[config.mk]
export PLATFORM = asap7
export DESIGN_NAME = bpred_update_queue_flat
export DESIGN_NICKNAME = d
export VERILOG_FILES = /design/src/rtl/bpred_update_queue_if.sv /design/src/rtl/bpred_update_queue.sv /design/src/flat_wrapper.sv
export SDC_FILE = /design/constraint.sdc
export NUM_CORES = 2
export LEC_CHECK = 0
export BUFFER_PORTS_ARGS = -buffer_cell BUFx2_ASAP7_75t_R
export CAP_MARGIN = 20
export CORE_ASPECT_RATIO = 0.8
export CORE_MARGIN = 1
export CORE_UTILIZATION = 45
export CORNER = BC
export DETAILED_ROUTE_END_ITERATION = 10
export GPL_ROUTABILITY_DRIVEN = 0
export PLACE_DENSITY = 0.69
export REMOVE_ABC_BUFFERS = 1
export SYNTH_ARGS = -nofsm -noshare
export SYNTH_HDL_FRONTEND = slang
export SYNTH_SLANG_ARGS = --single-unit
[constraint.sdc]
# times in ps, capacitances in fF
create_clock -name clk -period 890 [get_ports clk]
set_clock_uncertainty 10 [all_clocks]
set_input_delay 0 -clock clk [delete_from_list [all_inputs] [get_ports clk]]
set_output_delay 0 -clock clk [all_outputs]
set_load 1 [all_outputs]
[src/rtl/bpred_update_queue_if.sv]
// Branch-predictor update queue bus: Memory-stage retire input, table write
// port, Fetch-side forwarding lookup, and status.
interface bpred_update_queue_if #(
  parameter int XLEN  = 64,
  parameter int DROPW = 16
);
  logic             UpdValidM;
  logic [XLEN-1:0]  PCM;
  logic [XLEN-1:0]  IEUAdrM;
  logic             PCSrcM;
  logic [3:0]       IClassM;
  logic             FlushAll;
  logic             WrReady;
  logic             WrValid;
  logic [XLEN-1:0]  WrPC;
  logic [XLEN-1:0]  WrTarget;
  logic             WrTaken;
  logic [3:0]       WrIClass;
  logic [XLEN-1:0]  PCF;
  logic             PendHitF;
  logic [XLEN-1:0]  PendTargetF;
  logic             PendTakenF;
  logic             Full;
  logic [DROPW-1:0] DropCount;

  modport master (
    output UpdValidM, PCM, IEUAdrM, PCSrcM, IClassM, FlushAll, WrReady, PCF,
    input  WrValid, WrPC, WrTarget, WrTaken, WrIClass,
           PendHitF, PendTargetF, PendTakenF, Full, DropCount
  );

  modport slave (
    input  UpdValidM, PCM, IEUAdrM, PCSrcM, IClassM, FlushAll, WrReady, PCF,
    output WrValid, WrPC, WrTarget, WrTaken, WrIClass,
           PendHitF, PendTargetF, PendTakenF, Full, DropCount
  );
endinterface

[src/rtl/bpred_update_queue.sv]
// Circular FIFO of resolved CFI outcomes draining into the predictor table
// write port, with coalescing on the youngest entry and a Fetch forwarding lookup.
module bpred_update_queue #(
  parameter int XLEN  = 64,
  parameter int DEPTH = 8,
  parameter int DROPW = 16
) (
  input  logic clk,
  input  logic reset,
  bpred_update_queue_if.slave u
);
  localparam int AW = $clog2(DEPTH);
  localparam int PW = AW + 1;

  typedef struct packed {
    logic            vld;
    logic [XLEN-1:0] pc;
    logic [XLEN-1:0] tgt;
    logic            tkn;
    logic [3:0]      cls;
  } ent_t;

  ent_t             ent_q [DEPTH];
  ent_t             ent_d [DEPTH];
  logic [PW-1:0]    head_q, head_d, tail_q, tail_d;
  logic [DROPW-1:0] drop_cnt_q, drop_cnt_d;

  logic [AW-1:0] head_idx, tail_idx, yng_idx, lk_idx;
  logic          empty, full, deq, cfi, coal, enq, drop;
  logic          hit;
  logic [XLEN-1:0] hit_tgt;
  logic          hit_tkn;

  assign head_idx = head_q[AW-1:0];
  assign tail_idx = tail_q[AW-1:0];
  assign yng_idx  = tail_idx - AW'(1);
  assign empty    = (head_q == tail_q);
  assign full     = (head_idx == tail_idx) && (head_q[AW] != tail_q[AW]);
  assign deq      = ~empty & u.WrReady;
  assign cfi      = u.UpdValidM & (|u.IClassM) & ~u.FlushAll;
  // Coalescing into an entry that is leaving this cycle would lose the update.
  assign coal     = cfi & ~empty & (ent_q[yng_idx].pc == u.PCM)
                  & ~(deq & (yng_idx == head_idx));
  assign enq      = cfi & ~coal & (~full | deq);
  assign drop     = cfi & ~coal & full & ~deq;

  always_comb begin
    head_d     = head_q;
    tail_d     = tail_q;
    drop_cnt_d = drop_cnt_q;
    for (int i = 0; i < DEPTH; i++) ent_d[i] = ent_q[i];
    // Dequeue clears first so a full-with-dequeue enqueue can reuse the slot.
    if (deq) begin
      ent_d[head_idx].vld = 1'b0;
      head_d = head_q + PW'(1);
    end
    if (coal) begin
      ent_d[yng_idx].tgt = u.IEUAdrM;
      ent_d[yng_idx].tkn = u.PCSrcM;
      ent_d[yng_idx].cls = u.IClassM;
    end
    if (enq) begin
      ent_d[tail_idx] = '{vld: 1'b1, pc: u.PCM, tgt: u.IEUAdrM,
                          tkn: u.PCSrcM, cls: u.IClassM};
      tail_d = tail_q + PW'(1);
    end
    if (drop && (drop_cnt_q != {DROPW{1'b1}})) drop_cnt_d = drop_cnt_q + DROPW'(1);
    if (u.FlushAll) begin
      head_d = '0;
      tail_d = '0;
      for (int i = 0; i < DEPTH; i++) ent_d[i].vld = 1'b0;
    end
  end

  always_ff @(posedge clk or negedge reset) begin
    if (!reset) begin
      head_q     <= '0;
      tail_q     <= '0;
      drop_cnt_q <= '0;
      for (int i = 0; i < DEPTH; i++) ent_q[i] <= '0;
    end else begin
      head_q     <= head_d;
      tail_q     <= tail_d;
      drop_cnt_q <= drop_cnt_d;
      for (int i = 0; i < DEPTH; i++) ent_q[i] <= ent_d[i];
    end
  end

  // Walk oldest to youngest so the last match seen is the youngest.
  always_comb begin
    hit     = 1'b0;
    hit_tgt = '0;
    hit_tkn = 1'b0;
    lk_idx  = head_idx;
    for (int k = 0; k < DEPTH; k++) begin
      lk_idx = head_idx + AW'(k);
      if (ent_q[lk_idx].vld && (ent_q[lk_idx].pc == u.PCF)) begin
        hit     = 1'b1;
        hit_tgt = ent_q[lk_idx].tgt;
        hit_tkn = ent_q[lk_idx].tkn;
      end
    end
  end

  assign u.WrValid     = ~empty;
  assign u.WrPC        = empty ? '0 : ent_q[head_idx].pc;
  assign u.WrTarget    = empty ? '0 : ent_q[head_idx].tgt;
  assign u.WrTaken     = ~empty & ent_q[head_idx].tkn;
  assign u.WrIClass    = empty ? 4'b0 : ent_q[head_idx].cls;
  assign u.PendHitF    = hit;
  assign u.PendTargetF = hit_tgt;
  assign u.PendTakenF  = hit_tkn;
  assign u.Full        = full;
  assign u.DropCount   = drop_cnt_q;
endmodule

[src/flat_wrapper.sv]
// flat-port wrapper written by rule: the top's interface ports become plain ports
module bpred_update_queue_flat 
#(
  parameter int XLEN  = 64,
  parameter int DEPTH = 8,
  parameter int DROPW = 16
)
  (clk, reset, u_UpdValidM, u_PCM, u_IEUAdrM, u_PCSrcM, u_IClassM, u_FlushAll, u_WrReady, u_PCF, u_WrValid, u_WrPC, u_WrTarget, u_WrTaken, u_WrIClass, u_PendHitF, u_PendTargetF, u_PendTakenF, u_Full, u_DropCount);
  bpred_update_queue_if #(.XLEN(XLEN), .DROPW(DROPW)) u_i ();
  input  logic clk;
  input  logic reset;
  input wire logic [$bits(u_i.UpdValidM)-1:0] u_UpdValidM;
  input wire logic [$bits(u_i.PCM)-1:0] u_PCM;
  input wire logic [$bits(u_i.IEUAdrM)-1:0] u_IEUAdrM;
  input wire logic [$bits(u_i.PCSrcM)-1:0] u_PCSrcM;
  input wire logic [$bits(u_i.IClassM)-1:0] u_IClassM;
  input wire logic [$bits(u_i.FlushAll)-1:0] u_FlushAll;
  input wire logic [$bits(u_i.WrReady)-1:0] u_WrReady;
  input wire logic [$bits(u_i.PCF)-1:0] u_PCF;
  output wire logic [$bits(u_i.WrValid)-1:0] u_WrValid;
  output wire logic [$bits(u_i.WrPC)-1:0] u_WrPC;
  output wire logic [$bits(u_i.WrTarget)-1:0] u_WrTarget;
  output wire logic [$bits(u_i.WrTaken)-1:0] u_WrTaken;
  output wire logic [$bits(u_i.WrIClass)-1:0] u_WrIClass;
  output wire logic [$bits(u_i.PendHitF)-1:0] u_PendHitF;
  output wire logic [$bits(u_i.PendTargetF)-1:0] u_PendTargetF;
  output wire logic [$bits(u_i.PendTakenF)-1:0] u_PendTakenF;
  output wire logic [$bits(u_i.Full)-1:0] u_Full;
  output wire logic [$bits(u_i.DropCount)-1:0] u_DropCount;
  assign u_i.UpdValidM = u_UpdValidM;
  assign u_i.PCM = u_PCM;
  assign u_i.IEUAdrM = u_IEUAdrM;
  assign u_i.PCSrcM = u_PCSrcM;
  assign u_i.IClassM = u_IClassM;
  assign u_i.FlushAll = u_FlushAll;
  assign u_i.WrReady = u_WrReady;
  assign u_i.PCF = u_PCF;
  assign u_WrValid = u_i.WrValid;
  assign u_WrPC = u_i.WrPC;
  assign u_WrTarget = u_i.WrTarget;
  assign u_WrTaken = u_i.WrTaken;
  assign u_WrIClass = u_i.WrIClass;
  assign u_PendHitF = u_i.PendHitF;
  assign u_PendTargetF = u_i.PendTargetF;
  assign u_PendTakenF = u_i.PendTakenF;
  assign u_Full = u_i.Full;
  assign u_DropCount = u_i.DropCount;
  bpred_update_queue #(.XLEN(XLEN), .DEPTH(DEPTH), .DROPW(DROPW)) u_core (.clk(clk), .reset(reset), .u(u_i));
endmodule
Word level (Yosys, flattened, before mapping)
Cells that the tools add are included. W data, S select, Z words.

Add/subtract/negate cells: 11. $lt $le $gt $ge: 13. Multiplexer cells: 84. Eq/ne operators: 14. Reductions and logical operators: 16. Bitwise operators: 29.

Operators by type and width (number): $bwmux W1072 (5); $bmux W134 S3 (9); $mux W1072 (3); $mux W134 (18); $demux W134 S3 (5); $mux W64 (10); $eq A64 B64 Y1 (9); $mux W133 (2); $mux W69 (1); $ge A4 B4 Y1 const B (10); $not A3 Y4 (10); $mux W1 (24); $mux W4 (6); $add A16 B1 Y16 const B (1); $ne A16 B16 Y1 const B (1); $logic_and A1 B1 Y1 (13); $add A3 B3 Y3 const B (4); $and A1 B1 Y1 (12); $lt A4 B1 Y1 const B (3); $add A4 B1 Y4 const B (2); $add A3 B2 Y3 const B (2); $eq A3 B3 Y1 (2); $not A1 Y1 (6); $mux W5 (1); other kinds (7) (8).

Register bits after elaboration: 1096.

Longest topological paths before layout
Depth after elaboration: 14. Gate-level depth with buffers: 19. Mapped depth without buffers: 13.

Worst setup path before layout
Ideal clock, no wire load.

Kind: flip-flop to flip-flop. Start: reg u_core.tail_q[0]. End: reg u_core.ent_q[543] (netlist name). Arrival time: 407.8 ps. Library setup time: 14.8 ps. Cell stages (with the launch flop): 17. Required time: 865.2 ps. Setup slack: 457.4 ps. Buffers on the path: 4. Cells stage by stage: DFFASRHQNx1 NAND2x2 XNOR2x2 BUFx2 OR3x1 AO33x2 AO221x1 OR5x1 OR4x1 OR3x1 AND4x1 BUFx3 AO21x1 BUFx3 BUFx6f NOR2x1 AO21x1.

Word-level cells in the longest chain between the ends: 12. Elaborated cells between the ends (all ways): 42. Classes of those cells: 1 x add/sub; 4 x order compare; 4 x eq/ne; 16 x mux; 14 x bitwise; 3 x reduce/logical.

RTL lines: start, declared (line bpred_update_queue.sv:25) `logic [PW-1:0] head_q, head_d, tail_q, tail_d;`; start signal, assigned (line bpred_update_queue.sv:83) `tail_q <= tail_d;`; $sub A3 B1 Y3 (line bpred_update_queue.sv:36) `assign yng_idx = tail_idx - AW'(1);`; $not A3 Y4 (implied by the code); $bmux W134 S3, or another cell as far along (line bpred_update_queue.sv:42) `assign coal = cfi & ~empty & (ent_q[yng_idx].pc == u.PCM)`; $mux W133 (implied by the code) or $logic_and A1 B1 Y1 (tied branches) (line bpred_update_queue.sv:42, bpred_update_queue.sv:58); $mux W133 (implied by the code) or $mux W69 (tied branches) (line bpred_update_queue.sv:42, bpred_update_queue.sv:58); $eq A64 B64 Y1 or $demux W134 S3 (tied branches) (line bpred_update_queue.sv:42, bpred_update_queue.sv:58); $and A1 B1 Y1 or $bwmux W1072 (tied branches) (line bpred_update_queue.sv:42, bpred_update_queue.sv:58); $and A1 B1 Y1 or $bwmux W1072 (tied branches) (line bpred_update_queue.sv:43, bpred_update_queue.sv:59); $not A1 Y1 or $bwmux W1072 (tied branches) (line bpred_update_queue.sv:44, bpred_update_queue.sv:60); $and A1 B1 Y1 or $mux W1072 (tied branches) (line bpred_update_queue.sv:44, bpred_update_queue.sv:57); $and A1 B1 Y1 or $bwmux W1072 (tied branches) (line bpred_update_queue.sv:44, bpred_update_queue.sv:63); $mux W1072 (*) (line bpred_update_queue.sv:62) `if (enq) begin`.

Every way passes the cells marked *; elsewhere a longest branch is shown, timed or not. The select of a mux whose other input is x is not followed. A chain may end at the register's enable or synchronous reset.

Worst setup path after layout
Start: reg u_core.head_q[0]. End: out u_PendTargetF[46].

Word-level cells in the longest chain between the ends: 14. Elaborated cells between the ends (all ways): 63. Classes of those cells: 7 x add/sub; 8 x eq/ne; 32 x mux; 8 x bitwise; 8 x reduce/logical.

RTL lines: start, declared (line bpred_update_queue.sv:25); start signal, assigned (line bpred_update_queue.sv:77) `head_q <= '0;`; start signal, assigned (line bpred_update_queue.sv:82) `head_q <= head_d;`; $add A3 B1 Y3 or $not A3 Y4 (tied branches) (line bpred_update_queue.sv:96, bpred_update_queue.sv:97, bpred_update_queue.sv:99); $not A3 Y4 (implied by the code) or $bmux W134 S3 (tied branches) (line bpred_update_queue.sv:97, bpred_update_queue.sv:99); $bmux W134 S3 or $mux W134 (tied branches) (line bpred_update_queue.sv:97, bpred_update_queue.sv:99); $mux W134 (implied by the code) (line bpred_update_queue.sv:97) `if (ent_q[lk_idx].vld && (ent_q[lk_idx].pc == u.PCF)) begin`; $mux W134 (implied by the code) or $eq A64 B64 Y1 (tied branches) (line bpred_update_queue.sv:97); $eq A64 B64 Y1 or $logic_and A1 B1 Y1 (tied branches) (line bpred_update_queue.sv:97); $logic_and A1 B1 Y1 or $mux W64 (tied branches) (line bpred_update_queue.sv:97); $mux W64 (6 in series) (line bpred_update_queue.sv:97); $mux W64 (*) (line bpred_update_queue.sv:97); end, declared (line flat_wrapper.sv:26) `output wire logic [$bits(u_i.PendTargetF)-1:0] u_PendTargetF;`.

Marked as above.

==> Implementation_results.wiki <==
{| class="wikitable"
! Metric !! Value
|-
| CTS tree || built
|-
| Number of nets in the finished design || around 16000
|-
| Area overhead of the layout relative to synthesis || 10.5%
|-
| N_diodes || 0
|-
| Wire length of the first global-routing pass || between 80000 and 90000 um
|-
| Critical setup path kind || reg2out
|-
| Post-synth top flop || DFFASRHQNx1
|-
| Unrepaired setup endpoints after global routing || no
|-
| Via-to-Cell Ratio || 9.34
|-
| Post-synth cell types || 45
|-
| Setup crit start kind || register
|-
| Failing checks || max-slew violations, negative setup slack
|-
| Result of the run || complete, but fails checks
|-
| Clock buffers created by TritonCTS || 70
|-
| Synthesized area || 1650 um2
|-
| Crit path setup slack, layout || -23.7 ps
|-
| Proportion of synthesized flip-flops having asynchronous set or reset || 1.00
|-
| Slew Limit Fails || 160
|-
| IR drop worst, VDD || 2.60 mV
|-
| Die Area || 3920 um2
|-
| Area of placed instances || 1680 um2
|-
| Cell taking the most area after synthesis || DFFASRHQNx1
|-
| Global-route total usage across every layer || 0.184
|-
| CP peak stage delay || 79 ps
|-
| Final worst path period need || 914 ps
|-
| Cell with the largest stage delay on the worst path || OA211x2
|-
| WL M3 || 26700 um
|-
| Remaining global-route overflow || 0
|-
| Cells taking the most area after synthesis || DFFASRHQNx1 (25%), AO21x1 (11%), NOR2x1 (8.8%)
|-
| Area of the placeable core || roughly 3700 um2
|-
| Static Leakage || ~1200 nW
|-
| Critical path required time || 880 ps
|-
| Synthesis warning total || 1
|-
| FF+latch area || roughly 420 um2
|-
| Critical Path Sink Type || output pin
|-
| Setup violations, final || 37
|-
| Final total negative setup slack || -324 ps
|-
| Starting density of the core || 0.452
|-
| Crit path buf inv count || 4
|-
| Final antenna-violating net count || 0
|-
| Violation count after the first detailed-route iteration || around 5400
|-
| Finished layout cell area || 1830 um2
|-
| Critical Path AT || ~900 ps
|-
| Instance count after placement with tap cells included || between 15000 and 20000
|-
| Cell breakdown of the critical path || BUFx6f -> BUFx6f -> OA211x2 -> AOI21x1 -> AO21x1 -> XNOR2x2 -> OR4x1 -> OR4x1 -> OR3x4 -> BUFx6f -> OA211x2 -> NOR2x1 -> AO32x1 -> BUFx2
|-
| Routed length on M2 || approximately 19000 um
|-
| Tightest slew margin relative to the limit || -0.212
|-
| Clock slew at the register clock pins of the worst setup and hold paths || approximately 21 ps
|-
| Final Hold Viols || 0
|-
| Mean post-synth cell area || 0.116 um2
|-
| Crit-path most repeated cell || BUFx6f
|-
| Achievable Freq || 1090 MHz
|-
| Largest net degree at the start of global routing || 130
|-
| Post-route DRC || 0
|-
| Number of sinks handled by clock tree synthesis || 1096
|-
| DR WL M4 || 13600 um
|-
| Pwr/cell area || 6020 nW/um2
|-
| Worst Hold Slack || 16.8 ps
|-
| Number of standard-cell rows in the floorplan || 200
|-
| Final worst-path cycle share || 1.03
|-
| Gate count of the mapped netlist || 14200
|-
| Area taken by multi-input logic gates || 1100 um2
|-
| Detailed Routing Iterations Pass 1 || 8
|-
| Final non-filler cell total || 16900
|-
| Post-synthesis sequential area ratio || 0.251
|-
| Commonest cells after routing, fill and taps aside || AO21x1 (2067), BUFx2 (1912), NOR2x1 (1665)
|-
| Total routed wirelength || 63700 um
|-
| Count of maximum capacitance violations || 0
|-
| Largest delay share family, worst path || compound AO/OA/AOI/OAI gates
|-
| Number of placed I/O pins || about 420
|-
| Die boundary height || 56.2 um
|-
| Commonest non-fill, non-tap cell in the layout || AO21x1
|-
| Filler cells || approximately 20000
|-
| Clock network latency to the later pin of the worst-skew pair || around 99 ps
|-
| CTS Buffer Depth || 4
|-
| Count of buffers inserted at the top-level ports || 418
|-
| R2R setup slack || 140 ps
|-
| Vias after detailed routing || 158000
|-
| Placed wire-length estimate after detailed placement || 44900 um
|-
| Pin slew with the least headroom to its limit || 388 ps
|-
| Fraction of final layout cells with drive strength greater than 1 || 0.369
|-
| Share of the synthesized area in the top cell type || 0.251
|-
| Path class of the lowest-slack min-delay path || in2reg
|-
| Clock Tree Root || BUFx16f
|-
| CTS H-Tree Depth || 3
|-
| Via count of the first global-routing pass || 127000
|-
| Critical Path Fanout Max || 100
|-
| Width of the die || 69.8 um
|-
| Number of synthesized register bits || 1096
|-
| DR WL/cell || ~3.8 um
|}
==> where the power goes <==
part / total (W) / leakage, nW / switching (W) / internal, W
clock: 0.00192 / 36.2 / 0.000777 / 0.00114
sequential: 0.00211 / 127 / 0.000290 / 0.00182
combinational: 0.00698 / 998 / 0.00382 / 0.00316
total: 0.0110 / 1160 / 0.00489 / 0.00612
==> synthesized netlist by cell type (179+ instances only) <==
master / n
AO21x1: 2068
OR2x2: 262
DFFASRHQNx1: 1096
OR3x1: 451
OAI21x1: 179
NOR2x1: 1666
AO221x1: 201
AND3x1: 237
AOI21x1: 409
OA211x2: 1022
INVx1: 761
BUFx2: 1152
NAND2x1: 1392
XNOR2x2: 225
OA21x2: 1076
AND2x2: 955
==> tightest hold or removal path, stage by stage <==
cell and delay (ps):
BUFx2 11, BUFx2 12, BUFx2 12, BUFx2 13, BUFx2 13, BUFx2 12, BUFx2 12, BUFx2 12
BUFx2 14, OA21x2 16, BUFx2 12
==> worst paths after layout <==
kind / from / end / depth (start not counted)
max: u_core.head_q[0]$_DFFE_PN0P_ / u_PendTargetF[46] / 14
min: u_PCM[45] / u_core.ent_q[1052]$_DFFE_PN0P_ / 11
max reg2reg: u_core.tail_q[1]$_DFFE_PN0P_ / u_core.ent_q[697]$_DFF_PN0_ / 15
min reg2reg: u_core.u.DropCount[6]$_DFFE_PN0P_ / u_core.u.DropCount[6]$_DFFE_PN0P_ / 3
max in group asynchronous: reset / u_core.ent_q[559]$_DFF_PN0_ / 13
min in group asynchronous: reset / u_core.ent_q[178]$_DFF_PN0_ / 11
==> state kept, by name, summed over array words and instances, names as in the netlist <==
signal / cells
u_core.u.DropCount: 16
u_core.ent_q: 1072
u_core.head_q: 4
u_core.tail_q: 4
==> per-stage QoR <==
stage | power, W | setup slack (ps) | utilization
3_3_place_gp | 0.00860 | 190 | 0.459
5_1_grt | 0.0111 | 6.02 | 0.500
3_5_place_dp | 0.00863 | 187 | 0.459
6_report | 0.0110 | -23.7 | 0.500
4_1_cts | 0.0107 | 64.5 | 0.499
2_1_floorplan | 0.0101 | -13480 | -
==> what timing repair did <==
item	4_1_cts	5_1_grt
setup endpoints to repair	0	2
hold buffers	1489	0
endpoints found under the hold margin	1710	0
setup buffers	0	1
==> cell families (layout without fill, tap and decap cells) <==
| kind of cell | Yosys count | count (layout) | share of synthesized area |
|---|---|---|---|
| compound gates | 5550 | 5550 | 0.361 |
| simple gates | 5222 | 5222 | 0.281 |
| buf+inv | 2116 | 3098 | 0.0832 |
| flops | 1096 | 1096 | 0.251 |
| xor+xnor | 240 | 240 | 0.0233 |
| other cells | 1 | 1096 | 0.0000265 |
==> layer usage <==
metal  track usage  vias to the layer above  part of all wire
M1               -                    52600                 -
M2           0.404                    84400              0.29
M3           0.329                    17500              0.42
M4           0.116                     2783              0.21
M5          0.0617                      654             0.059
M6         0.00974                       47             0.013
M7        0.000435                        -           0.00066
==> cell type report <==
| cell class | instances | area share |
|---|---|---|
| clock buffer | 93 | 0.0183 |
| tap | 602 | 0.00961 |
| inverter | 763 | 0.0184 |
| clock inverter | 25 | 0.00187 |
| multi-input combinational | 11000 | 0.603 |
| tie | 1096 | 0.0262 |
| timing repair buffer | 2217 | 0.0955 |
| sequential | 1096 | 0.227 |
Power figures use the tool's default switching activity.
